## src/rtl/if_fetch_if.sv

```systemverilog
// if_fetch_if: fetch-stage control, redirect, instruction-memory and IF/ID signal bundle
interface if_fetch_if;
  logic        PC_Stall;
  logic        IF_ID_Stall;
  logic        IF_ID_Flush;
  logic [1:0]  PCSrc;
  logic [31:0] Branch_Target;
  logic [25:0] Jump_Index;
  logic [31:0] JR_Target;
  logic        IMem_Req;
  logic [31:0] IMem_Addr;
  logic        IMem_Ready;
  logic [31:0] IMem_Data;
  logic [31:0] IF_ID_Instr;
  logic [31:0] IF_ID_PC4;
  logic        IF_ID_Valid;
  logic        Fetch_Busy;
  modport master (
    input  PC_Stall, IF_ID_Stall, IF_ID_Flush, PCSrc, Branch_Target, Jump_Index, JR_Target,
    input  IMem_Ready, IMem_Data,
    output IMem_Req, IMem_Addr, IF_ID_Instr, IF_ID_PC4, IF_ID_Valid, Fetch_Busy
  );
  modport slave (
    output PC_Stall, IF_ID_Stall, IF_ID_Flush, PCSrc, Branch_Target, Jump_Index, JR_Target,
    output IMem_Ready, IMem_Data,
    input  IMem_Req, IMem_Addr, IF_ID_Instr, IF_ID_PC4, IF_ID_Valid, Fetch_Busy
  );
endinterface

```

## src/rtl/if_fetch_stage.sv

```systemverilog
// if_fetch_stage: PC/fetch FSM feeding the IF/ID register with redirect and response buffering
// IF_FETCH_PERF_EN adds Stall_Cycles/Flush_Count counter outputs.
module if_fetch_stage #(
  parameter logic [31:0] RESET_PC = 32'h0000_0000
) (
  input  logic        clk,
  input  logic        rst_n,
`ifdef IF_FETCH_PERF_EN
  output logic [31:0] Stall_Cycles,
  output logic [31:0] Flush_Count,
`endif
  if_fetch_if.master  f
);
  typedef enum logic [1:0] {RST, FETCH, HOLD} state_t;
  state_t state, state_nx;
  logic [31:0] pc, pc_nx, instr, instr_nx, pc4, pc4_nx;
  logic [31:0] buf_instr, buf_instr_nx, buf_pc4, buf_pc4_nx, pend_pc, pend_pc_nx;
  logic        valid, valid_nx, pend, pend_nx;
  logic [31:0] seq_pc, target;
  logic        go, redir;
  assign seq_pc = pc + 32'd4;
  assign go     = f.IF_ID_Flush & ~f.IF_ID_Stall;
  assign redir  = go & (f.PCSrc != 2'b00);
  assign target = f.PCSrc == 2'b01 ? f.Branch_Target :
                  f.PCSrc == 2'b10 ? {pc4[31:28], f.Jump_Index, 2'b00} : f.JR_Target;
  assign f.IMem_Req    = state == FETCH;
  assign f.IMem_Addr   = pc;
  assign f.Fetch_Busy  = f.IMem_Req & ~f.IMem_Ready;
  assign f.IF_ID_Instr = instr;
  assign f.IF_ID_PC4   = pc4;
  assign f.IF_ID_Valid = valid;
  always_comb begin
    state_nx     = state;
    pc_nx        = pc;
    instr_nx     = instr;
    pc4_nx       = pc4;
    valid_nx     = valid;
    buf_instr_nx = buf_instr;
    buf_pc4_nx   = buf_pc4;
    pend_nx      = pend;
    pend_pc_nx   = pend_pc;
    // an unstalled IF/ID takes a bubble unless a valid instruction is loaded below
    if (!f.IF_ID_Stall) begin
      instr_nx = '0;
      valid_nx = 1'b0;
    end
    case (state)
      RST: state_nx = FETCH;
      FETCH:
        if (f.IMem_Ready) begin
          if (pend) begin
            pend_nx = 1'b0;
            pc_nx   = redir ? target : pend_pc;
          end else if (redir) pc_nx = target;
          else if (go) pc_nx = f.PC_Stall ? pc : seq_pc;
          else if (f.IF_ID_Stall) begin
            buf_instr_nx = f.IMem_Data;
            buf_pc4_nx   = seq_pc;
            state_nx     = HOLD;
          end else begin
            instr_nx = f.IMem_Data;
            pc4_nx   = seq_pc;
            valid_nx = 1'b1;
            pc_nx    = f.PC_Stall ? pc : seq_pc;
          end
        end else if (redir) begin
          pend_nx    = 1'b1;
          pend_pc_nx = target;
        end
      HOLD:
        if (!f.IF_ID_Stall) begin
          state_nx = FETCH;
          pc_nx    = redir ? target : seq_pc;
          if (go) begin
            buf_instr_nx = '0;
            buf_pc4_nx   = '0;
          end else begin
            instr_nx = buf_instr;
            pc4_nx   = buf_pc4;
            valid_nx = 1'b1;
          end
        end
      default: state_nx = RST;
    endcase
  end
  always_ff @(posedge clk or negedge rst_n)
    if (!rst_n) begin
      state     <= RST;
      pc        <= RESET_PC;
      instr     <= '0;
      pc4       <= '0;
      valid     <= 1'b0;
      buf_instr <= '0;
      buf_pc4   <= '0;
      pend      <= 1'b0;
      pend_pc   <= '0;
    end else begin
      state     <= state_nx;
      pc        <= pc_nx;
      instr     <= instr_nx;
      pc4       <= pc4_nx;
      valid     <= valid_nx;
      buf_instr <= buf_instr_nx;
      buf_pc4   <= buf_pc4_nx;
      pend      <= pend_nx;
      pend_pc   <= pend_pc_nx;
    end
`ifdef IF_FETCH_PERF_EN
  always_ff @(posedge clk or negedge rst_n)
    if (!rst_n) begin
      Stall_Cycles <= '0;
      Flush_Count  <= '0;
    end else begin
      Stall_Cycles <= Stall_Cycles + {31'd0, f.IF_ID_Stall};
      Flush_Count  <= Flush_Count + {31'd0, go};
    end
`else
`endif
endmodule
```

## src/flat_wrapper.sv

```systemverilog
// flat-port wrapper written by rule: the top's interface ports become plain ports
module if_fetch_stage_flat 
#(
  parameter logic [31:0] RESET_PC = 32'h0000_0000
)
  (clk, rst_n, f_PC_Stall, f_IF_ID_Stall, f_IF_ID_Flush, f_PCSrc, f_Branch_Target, f_Jump_Index, f_JR_Target, f_IMem_Ready, f_IMem_Data, f_IMem_Req, f_IMem_Addr, f_IF_ID_Instr, f_IF_ID_PC4, f_IF_ID_Valid, f_Fetch_Busy);
  if_fetch_if f_i ();
  input  logic clk;
  input  logic rst_n;
  input wire logic [$bits(f_i.PC_Stall)-1:0] f_PC_Stall;
  input wire logic [$bits(f_i.IF_ID_Stall)-1:0] f_IF_ID_Stall;
  input wire logic [$bits(f_i.IF_ID_Flush)-1:0] f_IF_ID_Flush;
  input wire logic [$bits(f_i.PCSrc)-1:0] f_PCSrc;
  input wire logic [$bits(f_i.Branch_Target)-1:0] f_Branch_Target;
  input wire logic [$bits(f_i.Jump_Index)-1:0] f_Jump_Index;
  input wire logic [$bits(f_i.JR_Target)-1:0] f_JR_Target;
  input wire logic [$bits(f_i.IMem_Ready)-1:0] f_IMem_Ready;
  input wire logic [$bits(f_i.IMem_Data)-1:0] f_IMem_Data;
  output wire logic [$bits(f_i.IMem_Req)-1:0] f_IMem_Req;
  output wire logic [$bits(f_i.IMem_Addr)-1:0] f_IMem_Addr;
  output wire logic [$bits(f_i.IF_ID_Instr)-1:0] f_IF_ID_Instr;
  output wire logic [$bits(f_i.IF_ID_PC4)-1:0] f_IF_ID_PC4;
  output wire logic [$bits(f_i.IF_ID_Valid)-1:0] f_IF_ID_Valid;
  output wire logic [$bits(f_i.Fetch_Busy)-1:0] f_Fetch_Busy;
  assign f_i.PC_Stall = f_PC_Stall;
  assign f_i.IF_ID_Stall = f_IF_ID_Stall;
  assign f_i.IF_ID_Flush = f_IF_ID_Flush;
  assign f_i.PCSrc = f_PCSrc;
  assign f_i.Branch_Target = f_Branch_Target;
  assign f_i.Jump_Index = f_Jump_Index;
  assign f_i.JR_Target = f_JR_Target;
  assign f_i.IMem_Ready = f_IMem_Ready;
  assign f_i.IMem_Data = f_IMem_Data;
  assign f_IMem_Req = f_i.IMem_Req;
  assign f_IMem_Addr = f_i.IMem_Addr;
  assign f_IF_ID_Instr = f_i.IF_ID_Instr;
  assign f_IF_ID_PC4 = f_i.IF_ID_PC4;
  assign f_IF_ID_Valid = f_i.IF_ID_Valid;
  assign f_Fetch_Busy = f_i.Fetch_Busy;
  if_fetch_stage #(.RESET_PC(RESET_PC)) u_core (.clk(clk), .rst_n(rst_n), .f(f_i));
endmodule
```

## config.mk

```make
export PLATFORM = ihp-sg13g2
export DESIGN_NAME = if_fetch_stage_flat
export DESIGN_NICKNAME = d
export VERILOG_FILES = /design/src/rtl/if_fetch_if.sv /design/src/rtl/if_fetch_stage.sv /design/src/flat_wrapper.sv
export SDC_FILE = /design/constraint.sdc
export NUM_CORES = 1
export LEC_CHECK = 0
export ABC_CLOCK_PERIOD_IN_PS = 2120
export CORE_MARGIN = 24
export CORE_UTILIZATION = 63
export CTS_CLUSTER_SIZE = 7
export DETAILED_ROUTE_END_ITERATION = 7
export DONT_BUFFER_PORTS = 1
export GPL_TIMING_DRIVEN = 0
export PLACE_DENSITY = 0.95
export SLEW_MARGIN = 20
export SYNTH_ARGS = -nofsm -noshare
export SYNTH_HDL_FRONTEND = slang
export SYNTH_SLANG_ARGS = --single-unit
```

## constraint.sdc

```tcl
create_clock -name clk -period 2.12 [get_ports clk]
set_input_delay 0.636 -clock clk [delete_from_list [all_inputs] [get_ports clk]]
set_output_delay 0.636 -clock clk [all_outputs]
set_load 0.02 [all_outputs]
```

==> results of run 1 <==
## worst paths after layout
| kind | start | to | slack (ps) | depth (start not counted) |
|---|---|---|---|---|
| min in group asynchronous | rst_n | u_core.f.IMem_Addr[13]$_DFFE_PN0P_ | 380 | 0 |
| hold / removal | u_core.buf_pc4[9]$_DFFE_PN0P_ | u_core.buf_pc4[9]$_DFFE_PN0P_ | 290 | 2 |
| setup reg to reg | u_core.state[1]$_DFFE_PN0P_ | u_core.buf_pc4[23]$_DFFE_PN0P_ | 180 | 11 |
| setup / recovery | f_IF_ID_Stall | u_core.f.IF_ID_PC4[22]$_DFFE_PN0P_ | 60 | 13 |
| hold reg to reg | u_core.buf_pc4[9]$_DFFE_PN0P_ | u_core.buf_pc4[9]$_DFFE_PN0P_ | 290 | 2 |
| max in group asynchronous | rst_n | u_core.f.IMem_Addr[11]$_DFFE_PN0P_ | 1460 | 0 |
## cell usage in the layout, fill, tap and decap left out, types with 2 or more instances in the layout
| master | Yosys | routed |
|---|---|---|
| nand2_1 | 93 | 92 |
| nand3_1 | 50 | 50 |
| or2_1 | 2 | 2 |
| or4_1 | 6 | 6 |
| mux2_1 | 51 | 51 |
| a21oi_1 | 24 | 24 |
| and3_1 | 6 | 6 |
| nand2b_1 | 3 | 3 |
| buf_1 | 106 | 187 |
| buf_2 | 10 | 16 |
| nor4_1 | 8 | 8 |
| buf_16 | 0 | 16 |
| nor2_1 | 89 | 88 |
| nor2b_1 | 22 | 21 |
| buf_8 | 2 | 37 |
| xor2_1 | 5 | 5 |
| inv_1 | 76 | 80 |
| nor3_1 | 12 | 12 |
| and2_1 | 40 | 40 |
| a22oi_1 | 96 | 96 |
| o21ai_1 | 130 | 130 |
| and4_1 | 5 | 5 |
| dfrbpq_1 | 196 | 196 |
| xnor2_1 | 21 | 21 |
| a21o_1 | 15 | 15 |
| nand4_1 | 19 | 19 |
| a221oi_1 | 53 | 53 |
## what timing repair did
| action | 4_1_cts | 5_1_grt |
|---|---|---|
| pin swaps | 0 | 1 |
| setup endpoints to repair | 9 | 18 |
| hold buffers | 0 | 0 |
| setup buffers | 0 | 2 |
| gates resized for setup | 7 | 7 |
| gates cloned | 0 | 0 |
## kinds of logic (layout without fill, tap and decap cells)
kind of cell | after synthesis | after routing | share of synthesized area (%)
simple gates | 357 | 357 | 16.4
flops | 196 | 196 | 51.4
buf+inv | 194 | 337 | 7.07
xor+xnor | 26 | 26 | 2.02
mux | 51 | 51 | 4.95
compound gates | 318 | 318 | 18.2
## metal layers
| metal | wire length, um | track usage [%] | vias up |
|---|---|---|---|
| Metal1 | - | - | 4495 |
| Metal2 | 22700 | 34.3 | 4869 |
| Metal3 | 23200 | 21.4 | 908 |
| Metal4 | 6340 | 1.88 | 16 |
| Metal5 | 79 | 0 | - |
## power breakdown
part,internal [W],total (W),switching [W]
logic,0.00115,0.00295,0.00180
clock network,0.00225,0.00341,0.00116
registers,0.00703,0.00822,0.00118
total,0.0104,0.0146,0.00415
## state kept, by name, indices dropped and copies added (netlist names), 2 cells and up
signal	count
u_core.state	2
u_core.pend_pc	32
u_core.buf_instr	32
u_core.buf_pc4	32
u_core.f.IF_ID_PC4	32
u_core.f.IMem_Addr	32
u_core.f.IF_ID_Instr	32
## cells in the mapped netlist (5+ instances only)
| master | count | area, um^2 |
|---|---|---|
| nand4_1 | 19 | 207 |
| or4_1 | 6 | 87.1 |
| buf_1 | 106 | 769 |
| buf_2 | 10 | 90.7 |
| a221oi_1 | 53 | 769 |
| nand3_1 | 50 | 454 |
| and2_1 | 40 | 363 |
| nand2_1 | 93 | 675 |
| a21o_1 | 15 | 191 |
| nor4_1 | 8 | 87.1 |
| a21oi_1 | 24 | 218 |
| mux2_1 | 51 | 925 |
| xnor2_1 | 21 | 305 |
| and3_1 | 6 | 76.2 |
| xor2_1 | 5 | 72.6 |
| nor2_1 | 89 | 646 |
| inv_1 | 76 | 414 |
| and4_1 | 5 | 72.6 |
| nor3_1 | 12 | 109 |
| a22oi_1 | 96 | 1040 |
| o21ai_1 | 130 | 1180 |
| dfrbpq_1 | 196 | 9600 |
| nor2b_1 | 22 | 200 |
## worst max-delay path, cell delays in order
cell and delay, ps:
buf_1 60, buf_1 150, nor2_2 140, and3_1 150
buf_2 100, buf_2 170, or2_1 120, buf_1 100
buf_2 110, buf_2 140, buf_2 130, buf_2 150
a221oi_1 120
## final cells by class
type | instances | area (um^2)
sequential | 196 | 9600
multi-input combinational | 752 | 7770
timing repair buffer | 90 | 688
inverter | 76 | 414
buffer | 118 | 924
fill | 1096 | 7660
clock inverter | 4 | 21.8
clock buffer | 49 | 1500
## per-stage QoR
step / hold slack [ps] / setup TNS, ps / power (W)
after floorplan: 263 / 0 / 0.00980
after global placement: 266 / -19.2 / 0.0106
after detailed placement: 272 / -17210 / 0.0110
after CTS: 286 / 0 / 0.0144
after global routing: 296 / 0 / 0.0151
final: 286 / 0 / 0.0146
==> metrics.sh, run 1 <==
OUTCOME='finished, violations left'
VIOLATIONS='fanout limit'
CTS.CLK_SLEW.WORST_PATHS_PS=30
WORSTSKEWPAIRLATENCY_PS=380
LAYOUT-DRIVE-GT1-SHARE_PCT=5.76
FINALINSTANCEAREA_MM2=0.0209
NUMBER_OF_VIAS_PER_CELL_AFTER_DETAILED_ROUTING=8.01
PLACER_CONGESTION_ESTIMATE=0.667
TRITONCTS='built'
REMAINING_DRC_ERRORS=0
TIMING.CRITICAL_PATH.TO_TYPE='register'
CLOCK_SKEW_PS=7.06
GLOBALROUTE.TOTALOVERFLOW=0
CP_DATA_ARRIVAL_TIME_PS=2290
SYN_NETS=1272
CTS_MADE_BUFFERS=49
SYNTH_FF_TYPE='dfrbpq_1'
CP.REQUIRED_PS=2350
SYN-MEAN-INSTANCE-AREA_UM2=16.4
POST-DP-HPWL_UM=38200
PLACEMENT.SETUP.WORST_SLACK_PS=-561
PLACE_INST=1228
SYN_AREA_MM2=0.0187
TIMING.FINAL.CRIT_SHARE_PCT=97.1
MAX_FREQ_MHz=486
SYNTHCELLS=1142
UNREPAIRED_SETUP_ENDPOINTS_AFTER_GLOBAL_ROUTING='no'
DIE-WIDTH_UM=220
LAYOUT.CELLS.NON_FILLER=1285
YS_WARN_COUNT=1
POSTLAYOUTCOREUTIL_PCT=73.2
DRT_FIRST_PASS_ITERS=5
YS_FF_LATCH=196
YS_TYPES=28
FIN_WS_PS=61.8
DETAIL_ROUTE.ITER0.VIOLATIONS=1239
NUMBER_OF_VIOLATIONS_OF_THE_MAX_CAPACITANCE_LIMIT=0
GRTUSAGETOTAL_PCT=14.0
FIRST_GLOBAL_VIAS=9696
DRT.ANTENNA.VIOLATING_NETS=0
ROOT_BUFFER='buf_8'
PLACED_AREA_MM2=0.0193
ROUTED_WIRELENGTH_UM=52300
WL_PER_CELL_UM=40.7
TOP_PORTS=229
FINALWORSTPATHREQUIREDPERIOD_PS=2060
NUM_ANTENNA_CELLS=0
POWER.IR.VDD_WORST_uV=9890
POWER.STATIC_LEAKAGE_nW=644
WORSTPATHMAXFANOUT=8
TIMING.SETUP.CRITICAL_PATH_CLASS='in2reg'
PORTBUFFERS=0
POWER_DENSITY_mW_PER_MM2=697
GRT_ANTENNA_BEFORE_REPAIR=0
DIE_HEIGHT_UM=220
SETUP.WORST_PATH.START_CLASS='input port'
INITIAL_UTILIZATION_PCT=65.4
LAYOUT.NETS=1413
MAXSLEWHEADROOM_PCT=85.9
TIGHTEST_SLEW_PS=355
CLOCK_TREE.BUFFER_DEPTH=3
PIN_COUNT_OF_THE_BIGGEST_NET_ENTERING_GLOBAL_ROUTING=197
ROUTE.VIAS.TOTAL=10300
SYNTH_SEQ_AREA_SHARE_PCT=51.4
DRV_FANOUT=1
CLKSINKCOUNT=196
FIRST_PASS_GRT_WIRE_LENGTH_UM=76600
SYN2LAYOUT_AREA_GROWTH_PCT=12.0
SETUP_VIOL=0
REPORT.FINAL.SLEW_VIOL_COUNT=0
HOLD_CLASS='reg2reg'
FP-ROW-COUNT=44
TIMING.FINAL.HOLD_VIOLATIONS=0
CTS-HTREE-LEVELS=5
TAPCELL_COUNT=0
DIE_AREA_MM2=0.0485
CORE_MM2=0.0286
Power figures use the tool's default switching activity.
==> inputs of run 2 (changes only) <==
Settings changed: ABC_CLOCK_PERIOD_IN_PS 2120 to 2029, CORE_UTILIZATION 63 to 50, PLACE_DENSITY 0.95 to 0.8.
Clock period 2.12 ns to 2.03 ns, I/O delays scaled along.
==> metrics.sh, run 2 (synthesized netlist as in run 1, its figures left out) <==
FP-ROW-COUNT=50  # +14%
GLOBALROUTE.TOTALOVERFLOW=0  # unchanged
DIE_AREA_MM2=0.0582  # +20%
POWER.STATIC_LEAKAGE_nW=1100  # +70%
FIRST_PASS_GRT_WIRE_LENGTH_UM=73000  # -4.7%
DIE-WIDTH_UM=241  # +9.6%
DRT_FIRST_PASS_ITERS=5  # unchanged
UNREPAIRED_SETUP_ENDPOINTS_AFTER_GLOBAL_ROUTING='no'
HOLD_CLASS='reg2reg'
CP_DATA_ARRIVAL_TIME_PS=1340  # -950 ps
GRT.METAL4_USAGE_PCT=0.254  # -1.6 points
ROUTE.VIAS.TOTAL=9667  # -6.0%
GRTUSAGETOTAL_PCT=11.1  # -2.9 points
CRITICAL_PATH.MAX_STAGE_DELAY_PS=170  # about the same
MAX_FREQ_MHz=513
SETUP.WORST_PATH.START_CLASS='register'
POWER.IR.VDD_WORST_uV=11400  # +15%
CLKSINKCOUNT=196  # unchanged
VIOLATIONS='fanout limit'
CP_TOP_FAMILY='buffers and inverters'
GR-USAGE-METAL2_PCT=26.7  # -7.7 points
FILLER_CELL_COUNT=1912  # +74%
TAPCELL_COUNT=0  # unchanged
ROUTED_WIRELENGTH_UM=50000  # -4.4%
MOSTFREQUENTLAYOUTCELL='dfrbpq_1'
FIRST_GLOBAL_VIAS=9486  # -2.2%
DRT-METAL2-WL_UM=22900  # +0.67%
TIGHTEST_SLEW_PS=404  # +49.4 ps
CP.BUFFERS_INVERTERS=4  # -5
OUTCOME='finished, violations left'
DETAIL_ROUTE.ITER0.VIOLATIONS=920  # -26%
DIE_HEIGHT_UM=241  # +9.6%
TOP_PORTS=229  # unchanged
GRT_ANTENNA_BEFORE_REPAIR=0  # unchanged
DRV_FANOUT=1  # unchanged
PLACER_CONGESTION_ESTIMATE=0.647  # -3.1%
MAXSLEWHEADROOM_PCT=83.9  # -2.0 points
HOLD_SLACK_PS=280  # -5.79 ps
CP.REQUIRED_PS=1420  # -930 ps
CTS_MADE_BUFFERS=49  # unchanged
FINALWORSTPATHREQUIREDPERIOD_PS=1950
TIMING.SETUP.CRITICAL_PATH_CLASS='reg2out'
DRT.ANTENNA.VIOLATING_NETS=0  # unchanged
LAYOUT.CELLS.NON_FILLER=1288  # +0.23%
CLOCK_TREE.BUFFER_DEPTH=3  # unchanged
CTS.CLK_SLEW.WORST_PATHS_PS=30  # about the same
NUM_ANTENNA_CELLS=0  # unchanged
TRITONCTS='built'
REPORT.FINAL.SLEW_VIOL_COUNT=0  # unchanged
SETUP_TNS_PS=0  # unchanged
SETUP_VIOL=0  # unchanged
GRT_BUSIEST_LAYER='Metal2'
POWER_DENSITY_mW_PER_MM2=719  # +3.3%
LAYOUT.NETS=1416  # +0.21%
REMAINING_DRC_ERRORS=0  # unchanged
CRITICAL-PATH-SLOWEST-CELL='buf_4'
CLOCK_SKEW_PS=6.54  # -0.512 ps
METAL4_LENGTH_UM=3510  # -45%
PATH_CELLS='buf_1, nor2b_1, buf_4, nand2_2, inv_4, buf_4'
HIGHEST_COUNT_CELLS_IN_THE_LAYOUT_IGNORING_FILL_AND_TAPS='196 x dfrbpq_1, 185 x buf_1, 130 x o21ai_1, 96 x a22oi_1, 92 x nand2_1'
LAYOUT-DRIVE-GT1-SHARE_PCT=6.13  # +0.37 points
GLOBALROUTEMETAL3UTIL_PCT=18.2  # -3.1 points
TIMING.FINAL.CRIT_SHARE_PCT=95.9
PIN_COUNT_OF_THE_BIGGEST_NET_ENTERING_GLOBAL_ROUTING=197  # unchanged
CORE_MM2=0.0365  # +28%
WORSTSKEWPAIRLATENCY_PS=380  # about the same
CPMOSTUSEDCELL='buf_4'
WORSTPATHMAXFANOUT=9  # +1
PORTBUFFERS=0  # unchanged
NUMBER_OF_VIAS_PER_CELL_AFTER_DETAILED_ROUTING=7.51  # -6.3%
WL_METAL3_UM=23600  # +1.6%
CTS-HTREE-LEVELS=5  # unchanged
SYN2LAYOUT_AREA_GROWTH_PCT=12.2
POST-DP-HPWL_UM=39000  # +1.9%
NUMBER_OF_VIOLATIONS_OF_THE_MAX_CAPACITANCE_LIMIT=0  # unchanged
TIMING.FINAL.HOLD_VIOLATIONS=0  # unchanged
ROOT_BUFFER='buf_8'
PLACE_INST=1229  # +0.081%
WL_PER_CELL_UM=38.8  # -4.6%
INITIAL_UTILIZATION_PCT=51.2  # -14 points
TIMING.CRITICAL_PATH.TO_TYPE='output port'
run 2: changes by cell type in the layout (fill, tap and decap cells not counted), sizes merged:
cell,previous run,this run
buf,257,260
run 2: timing repair:
| action | in CTS | in global routing |
|---|---|---|
| gates resized for setup | 9 | 11 |
| endpoints found under the setup margin | 21 | 46 |
| pin swaps | 1 | 1 |
| hold buffers | 0 | 0 |
| setup buffers | 3 | 3 |
run 2: path summary, 6_finish.rpt:
path | startpoint | end | slack (ps) | cells past startpoint
worst min register to register | u_core.buf_instr[23]$_DFFE_PN0P_ | u_core.f.IF_ID_Instr[23]$_DFF_PN0_ | 280 | 2
max in group asynchronous | rst_n | u_core.buf_instr[26]$_DFFE_PN0P_ | 1520 | 0
worst min-delay path | u_core.buf_instr[23]$_DFFE_PN0P_ | u_core.f.IF_ID_Instr[23]$_DFF_PN0_ | 280 | 2
worst max register to register | u_core.f.IMem_Addr[25]$_DFFE_PN0P_ | u_core.f.IF_ID_PC4[30]$_DFFE_PN0P_ | 110 | 7
min in group asynchronous | rst_n | u_core.f.IMem_Addr[6]$_DFFE_PN0P_ | 360 | 0
worst max-delay path | u_core.state[1]$_DFFE_PN0P_ | f_Fetch_Busy | 80 | 6
run 2: through the flow:
stage | total power (W) | area, um^2 | util (%) | setup WS [ps]
after floorplan | 0.0102 | 18700 | - | 305
after global placement | 0.0112 | 18700 | 51.2 | -91.1
after detailed placement | 0.0115 | 19300 | 53.0 | -685
after CTS | 0.0150 | 20900 | 57.3 | 45.5
after global routing | 0.0157 | 21000 | 57.5 | 4.54
final | 0.0151 | 21000 | 57.5 | 82.4
run 2: power breakdown:
part | switching [W] | internal, W | total, W
logic | 0.00175 | 0.00119 | 0.00294
registers | 0.00122 | 0.00734 | 0.00857
clock network | 0.00122 | 0.00235 | 0.00356
total | 0.00420 | 0.0109 | 0.0151
run 2: area by class of cell:
| cell class | count | area (um^2) | area share (%) |
|---|---|---|---|
| clock inverter | 4 | 21.8 | 0.104 |
| timing repair buffer | 94 | 738 | 3.52 |
| inverter | 76 | 419 | 2.00 |
| sequential | 196 | 9600 | 45.8 |
| clock buffer | 49 | 1500 | 7.18 |
| multi-input combinational | 752 | 7770 | 37.1 |
| buffer | 117 | 905 | 4.32 |
run 2: worst reg2reg max path: stages (launching register included):
cell and delay [ps]:
dfrbpq_1 280, buf_1 150, buf_1 190, nand4_1 250
nor4_1 400, nand2_1 170, xnor2_1 160, a221oi_1 170
run 2: layer usage:
metal | vias to the layer above | part of all wire [%]
Metal1 | 4496 | -
Metal2 | 4623 | 46
Metal3 | 535 | 47
Metal4 | 13 | 7.0
Metal5 | - | 0.19
==> inputs of run 3 (changes only) <==
Settings changed: CTS_BUF_LIST from default to sg13g2_buf_4 sg13g2_buf_8, CTS_CLUSTER_SIZE 7 to default, RECOVER_POWER from default to 50.
==> metrics.sh, run 3 (synthesized netlist as in run 1, its figures left out) <==
WORSTSKEWPAIRLATENCY_PS=310  # -70 ps
FINALWORSTPATHREQUIREDPERIOD_PS=1990  # +44.5 ps
ROUTED_WIRELENGTH_UM=49800  # -0.55%
COMB_POWER_SHARE_PCT=20.4  # +0.9 points
FIRST_PASS_GRT_WIRE_LENGTH_UM=72700  # -0.47%
TIMING.FINAL.CRIT_SHARE_PCT=98.1  # +2.2 points
FIRST_GLOBAL_VIAS=9449  # -0.39%
VIOLATIONS='fanout limit'
POST-DP-HPWL_UM=39000  # unchanged
MAX_FREQ_MHz=502  # -2.2%
INITIAL_UTILIZATION_PCT=51.2  # unchanged
POWER.SHARE.CLOCK_PCT=20.1  # -3.5 points
PLACER_CONGESTION_ESTIMATE=0.647  # unchanged
LAYOUT.NETS=1413  # -0.21%
SETUP_VIOL=0  # unchanged
TRITONCTS='built'
HOLD_CLASS='reg2reg'
SWITCHING_SHARE_PCT=28.4  # +0.59 points
CLOCK_SKEW_PS=7.20  # +0.660 ps
CLKSINKCOUNT=196  # unchanged
CPMOSTUSEDCELL='buf_1'
DIE-WIDTH_UM=241  # unchanged
R2R_SLACK_PS=120  # about the same
NUMBER_OF_VIOLATIONS_OF_THE_MAX_CAPACITANCE_LIMIT=0  # unchanged
DIE_AREA_MM2=0.0582  # unchanged
GRTUSAGETOTAL_PCT=11.0  # -0.033 points
NUMBER_OF_VIAS_PER_CELL_AFTER_DETAILED_ROUTING=7.49  # -0.17%
PORTBUFFERS=0  # unchanged
CTS.HOLD.BUFFERS_ADDED=0  # unchanged
POWER.IR.VDD_WORST_uV=13100  # +15%
FIN_WS_PS=38.0  # -44.5 ps
DRT-METAL2-WL_UM=22800  # about the same
CP_TOP_FAMILY='buffers and inverters'
NUM_ANTENNA_CELLS=0  # unchanged
DRT_FIRST_PASS_ITERS=5  # unchanged
TIMING.CRITICAL_PATH.TO_TYPE='register'
R2R-START='u_core.state[1]$_DFFE_PN0P_'
CTS_MADE_BUFFERS=49  # unchanged
SYN2LAYOUT_AREA_GROWTH_PCT=10.1
WL_METAL3_UM=23400  # -0.55%
P_INT_W=0.0103  # -5.2%
REPORT.FINAL.SLEW_VIOL_COUNT=0  # unchanged
HOLD_START='u_core.buf_instr[23]$_DFFE_PN0P_'
CRITICAL_PATH.MAX_STAGE_DELAY_PS=220  # +50 ps
TIMING.REG2REG.WORST_PATH_DEPTH=13  # +6
CRITICAL_PATH.REG2REG.ENDPOINT='u_core.f.IF_ID_PC4[30]$_DFFE_PN0P_'
CTS.CLK_SLEW.WORST_PATHS_PS=30  # about the same
TIMING.FINAL.HOLD_VIOLATIONS=0  # unchanged
LAYOUT-DRIVE-GT1-SHARE_PCT=6.30  # +0.17 points
DRT.ANTENNA.VIOLATING_NETS=0  # unchanged
POWER_DENSITY_mW_PER_MM2=700  # -2.6%
TIMING.SETUP.CRITICAL_PATH_CLASS='in2reg'
TIGHTEST_SLEW_PS=416  # +12.0 ps
UNREPAIRED_SETUP_ENDPOINTS_AFTER_GLOBAL_ROUTING='no'
OUTCOME='finished, violations left'
CORE_MM2=0.0365  # unchanged
PWR-SHARE-SEQ_PCT=59.5  # +2.7 points
ROOT_BUFFER='buf_8'
ROUTE.VIAS.TOTAL=9628  # -0.40%
CLOCK_TREE.BUFFER_DEPTH=3  # unchanged
TAPCELL_COUNT=0  # unchanged
CRITICAL-PATH-SLOWEST-CELL='buf_1'
POWER_W=0.0144  # -4.4%
HOLDPATHSTAGES=2  # unchanged
NETSWITCHINGPOWER_W=0.00409  # -2.4%
METAL4_LENGTH_UM=3330  # -4.9%
CP.REQUIRED_PS=2200  # +780 ps
SETUP.WORST_PATH.START_CLASS='input port'
GRT_ANTENNA_BEFORE_REPAIR=0  # unchanged
PIN_COUNT_OF_THE_BIGGEST_NET_ENTERING_GLOBAL_ROUTING=197  # unchanged
MAXSLEWHEADROOM_PCT=83.4  # -0.48 points
FP-ROW-COUNT=50  # unchanged
PATH_CELLS='buf_1, buf_1, nor2b_1, buf_1, buf_1, buf_1, buf_1, a22oi_1, nor2_1, a221oi_1, o21ai_1'
DETAIL_ROUTE.ITER0.VIOLATIONS=863  # -6.2%
WORSTPATHMAXFANOUT=8  # -1
CP.BUFFERS_INVERTERS=6  # +2
CP_DATA_ARRIVAL_TIME_PS=2170  # +830 ps
PLACEMENT.SETUP.WORST_SLACK_PS=-685  # unchanged
TOP_PORTS=229  # unchanged
DRV_FANOUT=1  # unchanged
GLOBALROUTE.TOTALOVERFLOW=0  # unchanged
HIGHEST_COUNT_CELLS_IN_THE_LAYOUT_IGNORING_FILL_AND_TAPS='196 x dfrbpq_1, 180 x buf_1, 130 x o21ai_1, 96 x a22oi_1, 92 x nand2_1'
POWER.STATIC_LEAKAGE_nW=1110  # +0.89%
CTS-HTREE-LEVELS=5  # unchanged
MOSTFREQUENTLAYOUTCELL='dfrbpq_1'
FILLER_CELL_COUNT=1951  # +2.0%
REMAINING_DRC_ERRORS=0  # unchanged
WL_PER_CELL_UM=38.7  # -0.32%
WORSTHOLDENDPOINT='u_core.f.IF_ID_Instr[23]$_DFF_PN0_'
DIE_HEIGHT_UM=241  # unchanged
[run 3: cell count changes in the layout (fill, tap and decap cells not counted), sizes merged]
cell,previous run,this run
buf,260,257
[run 3: repair_timing]
item,4_1_cts,5_1_grt
gates resized for setup,9,13
setup endpoints to repair,29,51
setup buffers,2,1
endpoints found under the hold margin,0,0
pin swaps,1,1
[run 3: worst register-to-register path, stage by stage (launching register included)]
cell and delay, ps:
dfrbpq_1 160, buf_1 140, nor2b_1 100, buf_4 170
and3_1 130, buf_2 120, buf_4 150, or2_1 90
buf_1 90, buf_2 110, buf_2 150, buf_2 150
buf_4 140, a221oi_1 80
[run 3: worst max-delay path by stage]
| stage | cells after the start | slack [ps] | from | to |
|---|---|---|---|---|
| global placement | 8 | -90 | f_PCSrc[0] | u_core.f.IMem_Addr[29]$_DFFE_PN0P_ |
| global route | 10 | 3 | u_core.f.IMem_Addr[2]$_DFFE_PN0P_ | u_core.f.IF_ID_PC4[20]$_DFFE_PN0P_ |
| finish | 11 | 40 | f_PCSrc[1] | u_core.f.IMem_Addr[27]$_DFFE_PN0P_ |
| floorplan | 8 | 300 | f_PCSrc[0] | u_core.f.IMem_Addr[10]$_DFFE_PN0P_ |
| CTS | 5 | 20 | u_core.state[0]$_DFFE_PN0P_ | f_Fetch_Busy |
| detailed placement | 13 | -690 | f_IF_ID_Stall | u_core.f.IF_ID_PC4[29]$_DFFE_PN0P_ |
[run 3: final cells by class]
| type | count | area (um^2) | area share, % |
|---|---|---|---|
| repair buffers | 91 | 704 | 3.42 |
| clock buffers | 49 | 1160 | 5.62 |
| flip-flops and latches | 196 | 9600 | 46.7 |
| plain buffers | 117 | 907 | 4.41 |
| clock inverters | 4 | 21.8 | 0.106 |
| inverters | 76 | 415 | 2.02 |
| multi-input cells | 752 | 7770 | 37.8 |
[run 3: power groups by stage]
stage | clock, W | combinational (W) | sequential (W)
after detailed placement | 0 | 0.00282 | 0.00864
final | 0.00289 | 0.00294 | 0.00857
after global routing | 0.00304 | 0.00324 | 0.00871
after floorplan | 0 | 0.00203 | 0.00820
after CTS | 0.00289 | 0.00286 | 0.00860
after global placement | 0 | 0.00258 | 0.00859
[run 3: through the flow]
step | instances | area, um^2 | util, % | hold WS [ps] | TNS [ps]
floorplan | 1142 | 18700 | - | 263 | 0
global placement | 1142 | 18700 | 51.2 | 267 | -1370
detailed placement | 1229 | 19300 | 53.0 | 272 | -22740
CTS | 1283 | 20500 | 56.3 | 276 | 0
global route | 1285 | 20600 | 56.4 | 298 | 0
finish | 1285 | 20600 | 56.4 | 278 | 0
[run 3: metal layers]
metal | track usage [%] | part of all wire, % | vias up
Metal5 | 0 | 0.28 | -
Metal3 | 18.2 | 47 | 500
Metal1 | - | - | 4482
Metal2 | 26.4 | 46 | 4634
Metal4 | 0.448 | 6.7 | 12
